This design was run with modified .lib files in place of the original ASAP7 PDK's. Gate delays, capacitances and power were changed (see the excerpt below), so these are not the results of the original ASAP7. The PDK's .lef, .gds and wire RC files are unchanged.

$ cat src/rtl/accel_dispatch_queue.sv
// Commit-gated dispatch queue between CVA6 issue and the Ara request interface.
// Optional stall performance counter is enabled by defining ACCEL_DISPATCH_PERF_EN.
module accel_dispatch_queue #(
   parameter int unsigned Depth       = 4,
   parameter int unsigned TransIdBits = 3,
   parameter int unsigned XLEN        = 64
) (
   input  logic                   clk_i,
   input  logic                   rst_i,
   input  logic                   flush_i,
   input  logic                   req_valid_i,
   output logic                   req_ready_o,
   input  logic [31:0]            req_insn_i,
   input  logic [XLEN-1:0]        req_rs1_i,
   input  logic [XLEN-1:0]        req_rs2_i,
   input  logic [TransIdBits-1:0] req_trans_id_i,
   input  logic                   commit_i,
   output logic                   acc_req_valid_o,
   input  logic                   acc_req_ready_i,
   output logic [31:0]            acc_insn_o,
   output logic [XLEN-1:0]        acc_rs1_o,
   output logic [XLEN-1:0]        acc_rs2_o,
   output logic [TransIdBits-1:0] acc_trans_id_o,
   input  logic                   acc_resp_valid_i,
   input  logic [XLEN-1:0]        acc_resp_result_i,
   input  logic [TransIdBits-1:0] acc_resp_trans_id_i,
   input  logic                   acc_resp_error_i,
   output logic                   wb_valid_o,
   output logic [XLEN-1:0]        wb_result_o,
   output logic [TransIdBits-1:0] wb_trans_id_o,
   output logic                   wb_exception_o,
   output logic                   idle_o,
   output logic [31:0]            stall_cycles_o
);

   localparam int unsigned IdxW = (Depth > 1) ? $clog2(Depth) : 1;
   localparam int unsigned PtrW = IdxW + 1;
   localparam int unsigned CntW = $clog2(Depth + 1);

   typedef struct packed {
      logic [31:0]            insn;
      logic [XLEN-1:0]        rs1;
      logic [XLEN-1:0]        rs2;
      logic [TransIdBits-1:0] trans_id;
   } entry_t;

   entry_t mem_q [Depth];
   entry_t wr_entry;

   logic [PtrW-1:0] head_q, head_d;
   logic [PtrW-1:0] commit_q, commit_d;
   logic [PtrW-1:0] tail_q, tail_d;
   logic [CntW-1:0] outst_q, outst_d;

   logic                   wb_valid_q;
   logic [XLEN-1:0]        wb_result_q;
   logic [TransIdBits-1:0] wb_trans_id_q;
   logic                   wb_exception_q;

   logic full;
   logic enq;
   logic issue;
   logic resp_accept;
   logic [IdxW-1:0] head_idx;

   // Pointers carry a wrap bit: full when indices match but wrap bits differ.
   assign full        = (head_q[PtrW-1] != tail_q[PtrW-1]) &&
                        (head_q[IdxW-1:0] == tail_q[IdxW-1:0]);
   assign req_ready_o = !full && !flush_i;
   assign enq         = req_valid_i && req_ready_o;

   assign acc_req_valid_o = (head_q != commit_q) && (outst_q < CntW'(Depth));
   assign issue           = acc_req_valid_o && acc_req_ready_i;
   assign resp_accept     = acc_resp_valid_i && (outst_q != '0);

   assign head_idx       = head_q[IdxW-1:0];
   assign acc_insn_o     = mem_q[head_idx].insn;
   assign acc_rs1_o      = mem_q[head_idx].rs1;
   assign acc_rs2_o      = mem_q[head_idx].rs2;
   assign acc_trans_id_o = mem_q[head_idx].trans_id;

   assign idle_o = (head_q == tail_q) && (outst_q == '0);

   assign wr_entry = '{insn: req_insn_i, rs1: req_rs1_i, rs2: req_rs2_i,
                       trans_id: req_trans_id_i};

   // Next-state for pointers and outstanding count; commit resolves before flush.
   always_comb begin
      head_d   = head_q;
      commit_d = commit_q;
      tail_d   = tail_q;
      outst_d  = outst_q;
      if (enq) tail_d = tail_q + PtrW'(1);
      if (commit_i && (commit_q != tail_q)) commit_d = commit_q + PtrW'(1);
      if (flush_i) tail_d = commit_d;
      if (issue) head_d = head_q + PtrW'(1);
      case ({issue, resp_accept})
         2'b10:   outst_d = outst_q + CntW'(1);
         2'b01:   outst_d = outst_q - CntW'(1);
         default: outst_d = outst_q;
      endcase
   end

   always_ff @(posedge clk_i) begin
      if (rst_i) begin
         head_q         <= '0;
         commit_q       <= '0;
         tail_q         <= '0;
         outst_q        <= '0;
         wb_valid_q     <= 1'b0;
         wb_result_q    <= '0;
         wb_trans_id_q  <= '0;
         wb_exception_q <= 1'b0;
      end else begin
         head_q     <= head_d;
         commit_q   <= commit_d;
         tail_q     <= tail_d;
         outst_q    <= outst_d;
         wb_valid_q <= resp_accept;
         if (resp_accept) begin
            wb_result_q    <= acc_resp_result_i;
            wb_trans_id_q  <= acc_resp_trans_id_i;
            wb_exception_q <= acc_resp_error_i;
         end
      end
   end

   // Payload storage needs no reset; pointers define which slots are live.
   always_ff @(posedge clk_i) begin
      if (enq) mem_q[tail_q[IdxW-1:0]] <= wr_entry;
   end

   assign wb_valid_o     = wb_valid_q;
   assign wb_result_o    = wb_result_q;
   assign wb_trans_id_o  = wb_trans_id_q;
   assign wb_exception_o = wb_exception_q;

`ifdef ACCEL_DISPATCH_PERF_EN
   logic [31:0] stall_q, stall_d;

   // Saturating count of cycles the accelerator back-pressures a valid request.
   always_comb begin
      stall_d = stall_q;
      if (acc_req_valid_o && !acc_req_ready_i && (stall_q != '1))
         stall_d = stall_q + 32'(1);
   end

   always_ff @(posedge clk_i) begin
      if (rst_i) stall_q <= '0;
      else       stall_q <= stall_d;
   end

   assign stall_cycles_o = stall_q;
`else
   assign stall_cycles_o = '0;
`endif

endmodule

$ cat config.mk
export PLATFORM = asap7
export DESIGN_NAME = accel_dispatch_queue
export DESIGN_NICKNAME = d
export VERILOG_FILES = /design/src/rtl/accel_dispatch_queue.sv
export SDC_FILE = /design/constraint.sdc
export NUM_CORES = 1
export LEC_CHECK = 0
export BUFFER_PORTS_ARGS = -buffer_cell BUFx2_ASAP7_75t_R
export CAP_MARGIN = 25
export CORE_ASPECT_RATIO = 0.8
export CORE_MARGIN = 1
export CORE_UTILIZATION = 60
export CORNER = TC
export CTS_BUF_LIST = BUFx16f_ASAP7_75t_R
export DETAILED_ROUTE_END_ITERATION = 8
export GPL_TIMING_DRIVEN = 0
export PLACE_DENSITY = 0.84
export SLEW_MARGIN = 20
export SYNTH_ARGS = -nofsm -noshare
export SYNTH_HDL_FRONTEND = slang
export SYNTH_SLANG_ARGS = --single-unit
export TC_NLDM_LIB_FILES = /design/modified/asap7sc7p5t_AO_RVT_TT_nldm_211120.lib /design/modified/asap7sc7p5t_INVBUF_RVT_TT_nldm_220122.lib /design/modified/asap7sc7p5t_OA_RVT_TT_nldm_211120.lib /design/modified/asap7sc7p5t_SIMPLE_RVT_TT_nldm_211120.lib /design/modified/asap7sc7p5t_SEQ_RVT_TT_nldm_220123.lib
$ cat constraint.sdc
# times in ps, capacitances in fF
create_clock -name clk_i -period 555 [get_ports clk_i]
set_clock_uncertainty 20 [all_clocks]
set_input_delay 55.5 -clock clk_i [delete_from_list [all_inputs] [get_ports clk_i]]
set_output_delay 55.5 -clock clk_i [all_outputs]
set_load 0.5 [all_outputs]
$ cat asap7_excerpts/config.mk
# Excerpt of asap7/config.mk
# A value set with ?= is a default, which the design's own settings replace.
export DONT_USE_CELLS          = *x1p*_ASAP7* *xp*_ASAP7*
export DONT_USE_CELLS          += SDF* ICG*
export MIN_ROUTING_LAYER       ?= M2
export MIN_CLK_ROUTING_LAYER   ?= M4
export MAX_ROUTING_LAYER       ?= M7
$ cat asap7_excerpts/tech.lef
# Excerpt of asap7/lef/asap7_tech_1x_201209.lef
LAYER M2
  TYPE ROUTING ;
  DIRECTION HORIZONTAL ;
  WIDTH 0.018 ;
  PITCH 0.045 0.036 ;
END M2
LAYER M3
  TYPE ROUTING ;
  DIRECTION VERTICAL ;
  PITCH 0.036 ;
  WIDTH 0.018 ;
END M3
LAYER M4
  TYPE ROUTING ;
  DIRECTION HORIZONTAL ;
  PITCH 0.048 ;
  WIDTH 0.024 ;
END M4
LAYER M5
  TYPE ROUTING ;
  DIRECTION VERTICAL ;
  PITCH 0.048 ;
  WIDTH 0.024 ;
END M5
LAYER M6
  TYPE ROUTING ;
  DIRECTION HORIZONTAL ;
  PITCH 0.064 ;
  WIDTH 0.032 ;
END M6
LAYER M7
  TYPE ROUTING ;
  DIRECTION VERTICAL ;
  PITCH 0.064 ;
  WIDTH 0.032 ;
  TYPE ROUTING ;
  DIRECTION VERTICAL ;
END M7
# Excerpt of asap7/lef/asap7sc7p5t_28_R_1x_220121a.lef
SITE asap7sc7p5t
  CLASS CORE ;
  SIZE 0.054 BY 0.270 ;
END asap7sc7p5t
$ cat asap7_excerpts/setRC.tcl
# Excerpt of asap7/setRC.tcl
# kohm/um and fF/um, for estimates until the routed wires are extracted.
set_layer_rc -layer M2 -resistance 4.62311E-02 -capacitance 1.84542E-01
set_layer_rc -layer M3 -resistance 3.63251E-02 -capacitance 1.53955E-01
set_layer_rc -layer M4 -resistance 2.03083E-02 -capacitance 1.89434E-01
set_layer_rc -layer M5 -resistance 1.93005E-02 -capacitance 1.71593E-01
set_layer_rc -layer M6 -resistance 1.18619E-02 -capacitance 1.76146E-01
set_layer_rc -layer M7 -resistance 1.25311E-02 -capacitance 1.47030E-01
set_wire_rc -signal -resistance 3.23151E-02 -capacitance 1.73323E-01
set_wire_rc -clock -resistance 5.13971E-02 -capacitance 1.44549E-01
$ cat asap7_excerpts/modified/cells.lib
/* Modified .lib (not the original ASAP7 values) */
/* An excerpt, not the whole library; the values are the modified ones that the flow read. It holds,
   for a selection of cell families, the type with the most instances after synthesis of the first
   run. It also covers part of the worst setup path after layout of the first run. Some of that
   path's arcs have their delay table, with only the index points near the path's slews and loads.
   Where several tables fit an arc's edges, the slowest sets its delay; tables that set no delay on
   this path are left out. The other tables are samples, cut to their first index points. Units and
   nominal conditions, the same in each file, are given once. Everything else is left out. */
/* /design/modified/asap7sc7p5t_AO_RVT_TT_nldm_211120.lib (modified) */
library (asap7sc7p5t_AO_RVT_TT_nldm_211120) {
  delay_model : table_lookup;
  capacitive_load_unit (1,ff);
  leakage_power_unit : "1pW";
  time_unit : "1ps";
  voltage_unit : "1V";
  input_threshold_pct_fall : 50;
  input_threshold_pct_rise : 50;
  nom_voltage : 0.7;
  output_threshold_pct_fall : 50;
  output_threshold_pct_rise : 50;
  slew_lower_threshold_pct_fall : 10;
  slew_lower_threshold_pct_rise : 10;
  slew_upper_threshold_pct_fall : 90;
  slew_upper_threshold_pct_rise : 90;
  lu_table_template (delay_template_7x7_x1) {
    variable_1 : input_net_transition;
    variable_2 : total_output_net_capacitance;
  }
  power_lut_template (power_template_7x7_x1) {
    variable_1 : input_transition_time;
    variable_2 : total_output_net_capacitance;
  }
  cell (AO21x1_ASAP7_75t_R) {
    area : 0.08748;
    leakage_power () {
      value : 165.013;
    }
    pin (Y) {
      direction : output;
      function : "(A1 * A2) + (B)";
      max_capacitance : 46.08;
      timing () {
        related_pin : "A2";
        timing_sense : positive_unate;
        timing_type : combinational;
        cell_fall (delay_template_7x7_x1) {
          index_1 ("5, 10");
          index_2 ("0.72, 1.44, 2.88");
          values ( \
            "14.9304, 17.3135, 21.4452", \
            "16.0535, 18.4394, 22.4889" \
          );
        }
      }
      timing () {
        related_pin : "B";
        timing_sense : positive_unate;
        timing_type : combinational;
        when : "(!A1 * A2)";
        cell_fall (delay_template_7x7_x1) {
          index_1 ("10, 20, 40");
          index_2 ("0.72, 1.44, 2.88");
          values ( \
            "17.4261, 19.8368, 23.995", \
            "19.4477, 21.8424, 26.0074", \
            "22.8639, 25.3393, 29.5721" \
          );
        }
      }
      internal_power () {
        related_pin : "B";
        when : "(!A1 * !A2)";
        rise_power (power_template_7x7_x1) {
          index_1 ("5, 10, 20");
          index_2 ("0.72, 1.44, 2.88");
          values ( \
            "0.093997, 0.0977672, 0.100854", \
            "0.0901282, 0.0936854, 0.0968855", \
            "0.0863375, 0.0893355, 0.0933739" \
          );
        }
      }
    }
    pin (A1) {
      direction : input;
      capacitance : 0.567145;
    }
    pin (A2) {
      direction : input;
      capacitance : 0.58142;
    }
    pin (B) {
      direction : input;
      capacitance : 0.582152;
    }
  }
}
/* /design/modified/asap7sc7p5t_INVBUF_RVT_TT_nldm_220122.lib (modified) */
library (asap7sc7p5t_INVBUF_RVT_TT_nldm_211120) {
  lu_table_template (delay_template_7x7_x1) {
    variable_1 : input_net_transition;
    variable_2 : total_output_net_capacitance;
  }
  cell (BUFx2_ASAP7_75t_R) {
    area : 0.0729;
    leakage_power () {
      value : 272.852;
    }
    pin (Y) {
      direction : output;
      function : "A";
      max_capacitance : 92.16;
      timing () {
        related_pin : "A";
        timing_sense : positive_unate;
        timing_type : combinational;
        cell_rise (delay_template_7x7_x1) {
          index_1 ("5, 10, 20, 40, 80");
          index_2 ("1.44, 2.88, 5.76, 11.52, 23.04, 46.08");
          values ( \
            "20.3955, 24.3887, 31.5844, 45.3603, 72.5578, 126.825", \
            "22.5365, 26.4457, 33.7733, 47.4672, 74.6347, 128.909", \
            "26.4272, 30.3628, 37.5268, 51.2175, 78.4411, 132.716", \
            "32.8786, 36.9376, 44.1763, 57.9255, 85.0793, 139.335", \
            "41.6208, 45.8007, 53.0919, 66.915, 94.1329, 148.458" \
          );
        }
        cell_fall (delay_template_7x7_x1) {
          index_1 ("10, 20");
          index_2 ("1.44, 2.88, 5.76");
          values ( \
            "23.9836, 27.6374, 33.9008", \
            "28.3628, 31.9147, 38.0984" \
          );
        }
      }
    }
    pin (A) {
      direction : input;
      capacitance : 0.539622;
    }
  }
  cell (INVx1_ASAP7_75t_R) {
    area : 0.04374;
    leakage_power () {
      value : 110.503;
    }
    pin (Y) {
      direction : output;
      function : "!A";
      max_capacitance : 46.08;
      timing () {
        related_pin : "A";
        timing_sense : negative_unate;
        timing_type : combinational;
        cell_rise (delay_template_7x7_x1) {
          index_1 ("5, 10");
          index_2 ("0.72, 1.44");
          values ( \
            "7.25251, 10.3333", \
            "9.13433, 12.1967" \
          );
        }
      }
    }
    pin (A) {
      direction : input;
      capacitance : 0.644725;
    }
  }
}
/* /design/modified/asap7sc7p5t_OA_RVT_TT_nldm_211120.lib (modified) */
library (asap7sc7p5t_OA_RVT_TT_nldm_211120) {
  lu_table_template (delay_template_7x7_x1) {
    variable_1 : input_net_transition;
    variable_2 : total_output_net_capacitance;
  }
  cell (OA211x2_ASAP7_75t_R) {
    area : 0.11664;
    leakage_power () {
      value : 275.696;
    }
    pin (Y) {
      direction : output;
      function : "(A1 * B * C) + (A2 * B * C)";
      max_capacitance : 92.16;
      timing () {
        related_pin : "A1";
        timing_sense : positive_unate;
        timing_type : combinational;
        cell_rise (delay_template_7x7_x1) {
          index_1 ("5, 10, 20");
          index_2 ("1.44, 2.88");
          values ( \
            "28.3936, 32.9123", \
            "29.9144, 34.4388", \
            "33.2549, 37.7629" \
          );
        }
      }
    }
    pin (A1) {
      direction : input;
      capacitance : 0.551544;
    }
    pin (A2) {
      direction : input;
      capacitance : 0.584106;
    }
    pin (B) {
      direction : input;
      capacitance : 0.445008;
    }
    pin (C) {
      direction : input;
      capacitance : 0.457033;
    }
  }
}
/* /design/modified/asap7sc7p5t_SIMPLE_RVT_TT_nldm_211120.lib (modified) */
library (asap7sc7p5t_SIMPLE_RVT_TT_nldm_211120) {
  lu_table_template (delay_template_7x7_x1) {
    variable_1 : input_net_transition;
    variable_2 : total_output_net_capacitance;
  }
  power_lut_template (power_template_7x7_x1) {
    variable_1 : input_transition_time;
    variable_2 : total_output_net_capacitance;
  }
  cell (AND2x2_ASAP7_75t_R) {
    area : 0.08748;
    leakage_power () {
      value : 196.22;
    }
    pin (Y) {
      direction : output;
      function : "(A * B)";
      max_capacitance : 92.16;
      timing () {
        related_pin : "A";
        timing_sense : positive_unate;
        timing_type : combinational;
        cell_rise (delay_template_7x7_x1) {
          index_1 ("5, 10, 20");
          index_2 ("1.44, 2.88, 5.76");
          values ( \
            "15.8935, 18.8242, 23.9161", \
            "16.8842, 19.8061, 24.9176", \
            "18.7724, 21.6893, 26.7878" \
          );
        }
      }
    }
    pin (A) {
      direction : input;
      capacitance : 0.45916;
    }
    pin (B) {
      direction : input;
      capacitance : 0.500006;
    }
  }
  cell (NAND2x1_ASAP7_75t_R) {
    area : 0.08748;
    leakage_power () {
      value : 200.718;
    }
    pin (Y) {
      direction : output;
      function : "(!A) + (!B)";
      max_capacitance : 46.08;
      timing () {
        related_pin : "A";
        timing_sense : negative_unate;
        timing_type : combinational;
        cell_rise (delay_template_7x7_x1) {
          index_1 ("5, 10");
          index_2 ("0.72, 1.44");
          values ( \
            "11.8299, 15.2091", \
            "13.7854, 17.2756" \
          );
        }
      }
    }
    pin (A) {
      direction : input;
      capacitance : 1.00999;
    }
    pin (B) {
      direction : input;
      capacitance : 1.01014;
    }
  }
  cell (NOR2x1_ASAP7_75t_R) {
    area : 0.08748;
    leakage_power () {
      value : 120.632;
    }
    pin (Y) {
      direction : output;
      function : "(!A * !B)";
      max_capacitance : 46.08;
      timing () {
        related_pin : "B";
        timing_sense : negative_unate;
        timing_type : combinational;
        cell_fall (delay_template_7x7_x1) {
          index_1 ("40, 80, 160, 320");
          index_2 ("0.72, 1.44");
          values ( \
            "20.9313, 26.8169", \
            "27.6581, 35.5659", \
            "36.956, 47.7464", \
            "49.821, 64.5055" \
          );
        }
      }
      internal_power () {
        related_pin : "B";
        rise_power (power_template_7x7_x1) {
          index_1 ("5, 10");
          index_2 ("0.72, 1.44");
          values ( \
            "0.237204, 0.241853", \
            "0.229684, 0.236837" \
          );
        }
      }
    }
    pin (A) {
      direction : input;
      capacitance : 1.30177;
    }
    pin (B) {
      direction : input;
      capacitance : 1.32233;
    }
  }
  cell (OR2x2_ASAP7_75t_R) {
    area : 0.08748;
    leakage_power () {
      value : 183.227;
    }
    pin (Y) {
      direction : output;
      function : "(A) + (B)";
      max_capacitance : 92.16;
      timing () {
        related_pin : "A";
        timing_sense : positive_unate;
        timing_type : combinational;
        cell_rise (delay_template_7x7_x1) {
          index_1 ("5, 10");
          index_2 ("1.44, 2.88");
          values ( \
            "18.1294, 21.4352", \
            "19.858, 23.1794" \
          );
        }
      }
    }
    pin (A) {
      direction : input;
      capacitance : 0.50165;
    }
    pin (B) {
      direction : input;
      capacitance : 0.515556;
    }
  }
  cell (TIELOx1_ASAP7_75t_R) {
    area : 0.04374;
    leakage_power () {
      value : 2.94695;
    }
    pin (L) {
      direction : output;
      function : "0";
    }
  }
  cell (XNOR2x2_ASAP7_75t_R) {
    area : 0.16038;
    leakage_power () {
      value : 378.459;
    }
    pin (Y) {
      direction : output;
      function : "(A * B) + (!A * !B)";
      max_capacitance : 92.16;
      timing () {
        related_pin : "A";
        timing_sense : positive_unate;
        timing_type : combinational;
        when : "B";
        cell_rise (delay_template_7x7_x1) {
          index_1 ("5, 10, 20");
          index_2 ("1.44, 2.88");
          values ( \
            "28.6004, 33.4272", \
            "30.1084, 34.9345", \
            "33.0446, 37.8547" \
          );
        }
      }
    }
    pin (A) {
      direction : input;
      capacitance : 1.23527;
    }
    pin (B) {
      direction : input;
      capacitance : 1.19424;
    }
  }
}
/* /design/modified/asap7sc7p5t_SEQ_RVT_TT_nldm_220123.lib (modified) */
library (asap7sc7p5t_SEQ_RVT_TT_nldm_220123) {
  lu_table_template (delay_template_7x7) {
    variable_1 : input_net_transition;
    variable_2 : total_output_net_capacitance;
  }
  power_lut_template (passive_power_template_7x1) {
    variable_1 : input_transition_time;
  }
  cell (DFFHQNx1_ASAP7_75t_R) {
    area : 0.2916;
    leakage_power () {
      value : 473.258;
    }
    pin (QN) {
      direction : output;
      function : "IQN";
      max_capacitance : 46.08;
      timing () {
        related_pin : "CLK";
        timing_sense : non_unate;
        timing_type : rising_edge;
        cell_rise (delay_template_7x7) {
          index_1 ("10, 20, 40");
          index_2 ("0.72, 1.44, 2.88");
          values ( \
            "52.9863, 58.3038, 66.9563", \
            "56.5379, 61.8568, 70.5084", \
            "62.4247, 67.7461, 76.4039" \
          );
        }
      }
    }
    pin (CLK) {
      direction : input;
      capacitance : 0.583925;
      internal_power () {
        when : "(!D * !QN)";
        fall_power (passive_power_template_7x1) {
          index_1 ("5, 10, 20");
          values ( \
            "0.654174, 0.650262, 0.643537" \
          );
        }
      }
    }
    pin (D) {
      direction : input;
      capacitance : 0.687351;
    }
    ff (IQN,IQNN) {
      clocked_on : "CLK";
      next_state : "!D";
    }
  }
}
(results with the modified .lib)
# ---- After elaboration in Yosys (flattened, before gate mapping)
# Memory sizes are Yosys's and may differ from the RTL's. A register that Yosys moved wholly into a read port is not among the register bits.
# Index checks and enable logic that the tools add are counted.
dict set report word_totals {
  in_bits 238
  ram_bits 652
  mem_count 1
  reg_bits 81
  wordCells 44
}
# memory depth width read_ports rd_ports_with_merged_regs wr line_no
set memory_table {}
lappend memory_table {mem_q 4 163 1 1 1 47} ;# entry_t mem_q [Depth];
dict set report op_classes {
  n_reduce_logical 14
  order_cmp 1
  eq_ne 7
  add_sub_neg 5
  mux 8
}
# operator count
set op_table {}
lappend op_table {{adder 3 x 1 -> 3 bit (second input constant)} 4}
lappend op_table {{2-to-1 mux 3 bit} 3}
lappend op_table {{logical AND 1 bit} 8}
lappend op_table {{inequality test 3 bit} 2}
lappend op_table {{one-hot mux 3 bit (2 select lines)} 1}
lappend op_table {{2-to-1 mux 2 bit} 2}
lappend op_table {{nonzero test 2 bit} 2}
lappend op_table {{== test 3 bit} 1}
lappend op_table {{zero test 3 bit} 1}
lappend op_table {{< comparator 3 bit (second input constant)} 1}
lappend op_table {{nonzero test 3 bit} 1}
lappend op_table {{subtractor 3 x 1 -> 3 bit (second input constant)} 1}
lappend op_table {{== test 2 x 1 -> 1 bit (second input constant)} 1}
lappend op_table {{== test 2 bit} 1}
lappend op_table {{== test 2 bit (second input constant)} 1}
lappend op_table {{zero test 1 bit} 2}
lappend op_table {{2-to-1 mux 1 bit} 2}
lappend op_table {{inequality test 1 bit} 1}

# ---- Logic depth before layout (Yosys ltp)
# Gate-level depths: netlist of the first run.
dict set report depth {
  ltp_word 7
  ltp_mapped 9
  depth_no_buf 5
}

# ---- Worst setup path before layout of the first run
# OpenSTA, ideal clock, no wires.
dict set report synth_path {
  kind {register to output}
  start {register (tool-made name)}
  end {output acc_rs1_o[52]}
  n_path_buf 4
  required_ps 479.5
  setup_slack_ps 208.6
  t_arrival_ps 270.9
  stages_incl_launch_ff 8
  path_cell_list {DFFHQNx1 -> BUFx2 -> BUFx2 -> BUFx2 -> BUFx2 -> NOR2x1 -> AO21x1 -> AO21x1}
}
# item line_no
set synth_rtl {}
lappend synth_rtl {{to (decl)} 21} ;# output logic [XLEN-1:0] acc_rs1_o,

# ---- Use of the excerpt's cells after synthesis of the first run
# cell count area_um2
set synth_cell_usage {}
lappend synth_cell_usage {AO21x1 880 76.982}
lappend synth_cell_usage {NOR2x1 820 71.734}
lappend synth_cell_usage {DFFHQNx1 735 214.326}
lappend synth_cell_usage {INVx1 404 17.671}
lappend synth_cell_usage {OA211x2 232 27.060}
lappend synth_cell_usage {BUFx2 182 13.268}
lappend synth_cell_usage {NAND2x1 168 14.697}
lappend synth_cell_usage {OR2x2 69 6.036}
lappend synth_cell_usage {XNOR2x2 10 1.604}
lappend synth_cell_usage {AND2x2 9 0.787}
lappend synth_cell_usage {TIELOx1 1 0.044}
lappend synth_cell_usage {{types not in the excerpt (21)} 271 31.682}
lappend synth_cell_usage {total 3781 475.891}

# ---- Cell delays on the worst setup path of the routed design of the first run
# Loads are pin plus wire capacitance. Wire resistance can move a delay away from a plain table lookup.
dict set report layout_path_start {
  kind {register to output}
  launch_clk_at_ps 97.6
}
# cell pins edge_in_out input_wire_delay_ps input_transition_ps load_fF arc_delay_ps
set layout_arcs {}
lappend layout_arcs {DFFHQNx1 CLK->QN rise->rise 0.0 21.8 0.55 55.8}
lappend layout_arcs {BUFx2 A->Y rise->rise 0.0 17.3 2.34 27.8}
lappend layout_arcs {BUFx2 A->Y rise->rise 0.2 17.5 10.37 46.8}
lappend layout_arcs {BUFx2 A->Y rise->rise 1.1 61.3 11.45 60.3}
lappend layout_arcs {BUFx2 A->Y rise->rise 4.3 70.4 15.76 73.2}
lappend layout_arcs {NOR2x1 B->Y rise->fall 3.5 92.8 0.85 30.6}
lappend layout_arcs {AO21x1 B->Y fall->fall 0.1 32.7 0.83 22.0}
lappend layout_arcs {AO21x1 A2->Y fall->fall 0.1 9.1 2.12 20.0}
lappend layout_arcs {BUFx2 A->Y fall->fall 0.4 16.0 0.76 24.9}
dict set report layout_path_end {
  t_arrival_ps 468.7
  required_ps 479.5
  setup_slack_ps 10.8
}

(results with the modified .lib)
==> impl_metrics.yaml, run 1 <==
clock_network:
  cts_root_buf: "BUFx16f"
  cts.sinks: 735
  cts_tree: "done"
  numCtsBuffers: 41
  h-tree-depth: 2
  clock_path_buffers: 3
  worstSkewPairLatency_ps: 99
  clk_pin_slew_ps: 23
setup_path:
  r2r_start: "tail_q[1]$_SDFFE_PP0P_"
  cp_data_required_time_ps: 480
  rr_worst_depth: 8
  crit_arrival_ps: 469
  worstPathMaxFanout: 10
  worstSetupPathType: "register to output port"
  end_kind: "output port"
  r2r_end: "mem_q[0][131]$_DFFE_PP_"
  r2r_slack_ps: 135
  start_kind: "register"
route:
  drc: 0
  routedWlPerCell_um: 2.34
  drtPass1Iterations: 4
  ant_nets: 0
  vias_per_cell: 7.19
  wirelength_um: 12400
  num_vias: 38138
  drt_iter0_drc: 782
synthesis:
  yosysWarnings: 1
  synth.distinct_cells: 32
  synthesis.area_um2: 476
  ys_ff_latch: 735
  syn_inst: 3781
  synth_top_cell_area_share_pct: 45.0
  synth.area.top_cells: "DFFHQNx1, AO21x1, NOR2x1, OA211x2, INVx1"
  yosysSeqAreaShare_pct: 45.0
  avgSynthCellArea_um2: 0.126
  yosysTopAreaCell: "DFFHQNx1"
sta:
  holdWs_ps: 6.08
  max_freq_mhz: 1840
  finalSetupViolations: 0
  slew_headroom_pct: 65.4
  fin_crit_sh_pct: 98.1
  rsz0062_at_grt: "true"
  period_minus_slack_ps: 544
  hold_violations: 0
  worst_pin_slew_ps: 111
  maxSlewViolCount: 0
worst_hold_path:
  hold_depth: 4
  min_from: "req_rs2_i[4]"
  hold_end: "mem_q[2][7]$_DFFE_PP_"
  min_path_type: "input port to register"
layout:
  stdcell_area_um2: 588
  layout.nets: 5278
  final_common_cell: "BUFx2"
  final_cell_mix: "BUFx2, AO21x1, NOR2x1"
  antenna_cells: 0
  area_growth_pct: 23.6
  drive_above_1_share_pct: 39.4
power:
  p_per_area_mw_per_mm2: 14300
  max-vdd-ir-drop_uv: 6480
  total_power_mw: 8.41
  power.leakage_nw: 974
placement:
  dpl-instance-area_um2: 518
  post-dp-hpwl_um: 8030
  port_buffers: 471
  gp_congestion: 0.595
die:
  start_util_pct: 60.3
  fp.dieW_um: 33.5
  core-area_um2: 789
  ios: 505
  die_h_um: 27.2
  die_area_um2: 911
  rows: 93
global_route:
  first_global_vias: 35301
  grt_first_pass_wirelength_um: 18600
  grt_use_m3_pct: 32.5
  m4_usage_pct: 4.94
  m2_usage_pct: 36.5
  top_usage_layer: "M2"
  grt_use_total_pct: 15.9
  grt_max_degree: 25
  overflow: 0
run_status:
  outcome: "finished, final reports clean"
run:
  cap_violations: 0
[where the power goes]
| group | switching (mW) | leakage (nW) | internal, mW | total (mW) |
|---|---|---|---|---|
| registers | 0.643 | 346 | 3.26 | 3.90 |
| clock network | 0.651 | 52.2 | 0.658 | 1.31 |
| logic | 1.35 | 576 | 1.85 | 3.20 |
| total | 2.65 | 974 | 5.76 | 8.41 |
[Yosys cell counts (all sizes together)]
cell type,number
AND5,1
AND3,5
XNOR2,10
TIELO,1
DFFHQN,735
OA31,2
NOR2,820
OR2,69
INV,404
AND4,6
AND2,9
AO21,980
AO31,1
OR4,1
OR3,6
BUF,312
NAND2,168
XOR2,6
OA211,232
AO22,1
AOI211,1
AOI21,4
NOR3,2
OA21,1
OAI21,4
[through the flow]
step / setup TNS [ps] / instances / setup slack [ps] / util, %
detailed placement: 0 / 4516 / 114 / 65.7
floorplan: 0 / 3812 / 209 / -
finish: 0 / 5305 / 10.8 / 74.5
CTS: 0 / 5304 / 4.15 / 74.5
global route: -70.3 / 5305 / -9.42 / 74.5
global placement: 0 / 4516 / 114 / 65.7
[worst max-delay path: stages, from the launching register on]
cell and delay, ps:
DFFHQNx1 56, BUFx2 28, BUFx2 47, BUFx2 60, BUFx2 73, NOR2x1 31
AO21x1 22, AO21x1 20, BUFx2 25
[final cells by class]
| cell class | instances | area [µm²] |
|---|---|---|
| tie cells | 32 | 1.40 |
| flip-flops and latches | 735 | 214 |
| well taps | 233 | 6.79 |
| multi-input cells | 2329 | 214 |
| fillers | 3677 | 201 |
| repair buffers | 1185 | 86.4 |
| clock buffers | 46 | 14.8 |
| clock inverters | 29 | 3.05 |
| plain buffers | 312 | 29.7 |
| inverters | 404 | 17.7 |
[how the worst max path moves through the flow]
stage / to / slack [ps] / cells past startpoint
3_3_place_gp: acc_rs2_o[8] / 114 / 8
3_5_place_dp: acc_insn_o[31] / 114 / 8
5_1_grt: acc_insn_o[27] / -9 / 8
6_report: acc_trans_id_o[2] / 11 / 8
4_1_cts: acc_insn_o[31] / 4 / 8
2_1_floorplan: acc_rs1_o[52] / 209 / 7
[kinds of logic (layout without fill, tap and decap cells)]
group | count (synthesis) | in the layout | synth area share (%)
compound gates | 1226 | 1226 | 24.4
simple gates | 1087 | 1087 | 20.0
flops | 735 | 735 | 45.0
buf+inv | 716 | 1976 | 9.94
xor+xnor | 16 | 16 | 0.542
other cells | 1 | 32 | 0.00919
[per-layer routing]
layer,vias up,routed length (µm)
M4,425,1790
M2,19967,4240
M6,0,0
M1,14633,-
M7,-,0
M5,2,467
M3,3111,5900
[repair_timing]
action,4_1_cts,5_1_grt
setup endpoints to repair,0,34
hold endpoints to repair,728,2
gates resized for setup,0,3
hold buffers,713,1
setup buffers,0,0
[state kept, by name, summed over array words and instances (netlist names), named ones only]
signal,count
mem_q,652
wb_result_o,64
commit_q,3
head_q,3
outst_q,3
tail_q,3
wb_trans_id_o,3
wb_exception_o,1
wb_valid_o,1
Power figures use the tool's default switching activity.
==> run 2: changes to the inputs <==
--- a/config.mk
+++ b/config.mk
@@ -14,6 +14,7 @@
 export CTS_BUF_LIST = BUFx16f_ASAP7_75t_R
 export DETAILED_ROUTE_END_ITERATION = 8
 export GPL_TIMING_DRIVEN = 0
+export HOLD_SLACK_MARGIN = 10.0
 export PLACE_DENSITY = 0.84
 export SLEW_MARGIN = 20
 export SYNTH_ARGS = -nofsm -noshare
(results with the modified .lib)
==> run 2 against run 1 <==
Global-route usage up 0.41 points. Clock-buffer cell count unchanged. Power up 0.36%. First-iteration DRC count down 1.4%. Die area unchanged. Critical path type unchanged. Critical endpoint is now acc_rs1_o[54]. Largest power group unchanged.
==> impl_metrics.yaml, run 2 (synthesis gave the netlist of run 1 again) <==
run_status:
  outcome: "finished, final reports clean"
route:
  wirelength_um: 12700
  vias_per_cell: 7.21
  num_vias: 38902
  ant_nets: 0
  drtPass1Iterations: 4
  drc: 0
  drt_iter0_drc: 771
  routedWlPerCell_um: 2.35
sta:
  rsz0062_at_grt: "false"
  finalSetupTns_ps: 0
  worst_pin_slew_ps: 111
  hold_violations: 0
  slew_headroom_pct: 65.4
  holdWs_ps: 17.6
  worst_slack_ps: 19.5
  finalSetupViolations: 0
  maxSlewViolCount: 0
  fin_crit_sh_pct: 96.5
  period_minus_slack_ps: 536
  max_freq_mhz: 1870
setup_path:
  worstPathMaxFanout: 10
  r2r_slack_ps: 135
  worstSetupPathType: "register to output port"
  r2r_end: "mem_q[0][131]$_DFFE_PP_"
  start_kind: "register"
  crit_arrival_ps: 460
  r2r_start: "tail_q[1]$_SDFFE_PP0P_"
  rr_worst_depth: 8
  end_kind: "output port"
  cp_data_required_time_ps: 480
die:
  die_h_um: 27.2
  rows: 93
  start_util_pct: 60.3
  fp.dieW_um: 33.5
  core-area_um2: 789
  ios: 505
  die_area_um2: 911
global_route:
  grt_first_pass_wirelength_um: 19000
  first_global_vias: 35967
  grt_use_total_pct: 16.3
  overflow: 0
  grt_max_degree: 25
layout:
  area_growth_pct: 25.0
  drive_above_1_share_pct: 40.4
  final_common_cell: "BUFx2"
  antenna_cells: 0
  final_cell_mix: "BUFx2, AO21x1, NOR2x1"
  largest_reg_flops: 652
  finalNonFillerCells: 5395
  layout.nets: 5368
clock_network:
  cts_root_buf: "BUFx16f"
  clock_path_buffers: 3
  cts.sinks: 735
  worstSkewPairLatency_ps: 100
  cts_tree: "done"
  postCtsSetupBuffers: 0
  clk_pin_slew_ps: 25
  h-tree-depth: 2
  numCtsBuffers: 41
worst_hold_path:
  min_from: "req_rs2_i[34]"
  hold_end: "mem_q[1][37]$_DFFE_PP_"
  hold_depth: 5
  min_path_type: "input port to register"
power:
  p_per_area_mw_per_mm2: 14200
  power.leakage_nw: 987
  total_power_mw: 8.44
  max-vdd-ir-drop_uv: 6460
run:
  cap_violations: 0
placement:
  dp_slack_ps: 114
  gp_congestion: 0.595
  dp_cells: 4516
  port_buffers: 471
  post-dp-hpwl_um: 8030
==> run 2: layout make-up <==
cell class | instances | area, µm²
Buffer | 312 | 29.7
Clock buffer | 46 | 14.8
Clock inverter | 29 | 3.05
Fill cell | 3608 | 194
Inverter | 404 | 17.7
Multi-Input combinational cell | 2329 | 214
Sequential cell | 735 | 214
Tap cell | 233 | 6.79
Tie cell | 32 | 1.40
Timing Repair Buffer | 1275 | 92.9
==> run 2: how the worst max path moves through the flow <==
stage          startpoint              to  slack [ps]  depth (start not counted)
5_1_grt          register  acc_insn_o[25]           6                          8
3_3_place_gp     register    acc_rs2_o[8]         114                          8
4_1_cts          register  acc_insn_o[31]           4                          8
6_report         register   acc_rs1_o[54]          19                          8
3_5_place_dp     register  acc_insn_o[31]         114                          8
2_1_floorplan    register   acc_rs1_o[52]         209                          7
==> run 2: critical path, stage by stage, from the launching register on <==
cell and delay (ps):
DFFHQNx1 56, BUFx2 28, BUFx2 47, BUFx2 69
BUFx3 62, NOR2x1 27, AO21x1 22, AO21x1 17
BUFx2 22
==> run 2: power breakdown <==
| part | switching [mW] | total [mW] | internal [mW] | leakage (nW) |
|---|---|---|---|---|
| logic | 1.37 | 3.23 | 1.86 | 589 |
| clock network | 0.652 | 1.31 | 0.658 | 52.2 |
| registers | 0.645 | 3.90 | 3.26 | 346 |
| total | 2.66 | 8.44 | 5.78 | 987 |
==> run 2: repair_timing <==
action,in CTS,in global routing
hold buffers,804,0
setup endpoints to repair,0,34
gates resized for setup,0,6
hold endpoints to repair,731,0
==> run 2: metal layers <==
metal | part of all wire (%) | routed length, µm | up-vias | global-route usage (%)
M7 | 0.087 | 11 | - | 0.0924
M6 | 0.0079 | 1 | 4 | 0
M5 | 4.1 | 523 | 6 | 3.97
M4 | 15 | 1850 | 465 | 5.16
M3 | 47 | 6020 | 3291 | 33.2
M2 | 34 | 4290 | 20323 | 37.2
M1 | - | - | 14813 | -
==> run 2: per-stage QoR <==
step	cell area [µm²]	util, %
floorplan	477	-
detailed placement	518	65.7
global route	595	75.4
finish	595	75.4
global placement	518	65.7
CTS	595	75.4
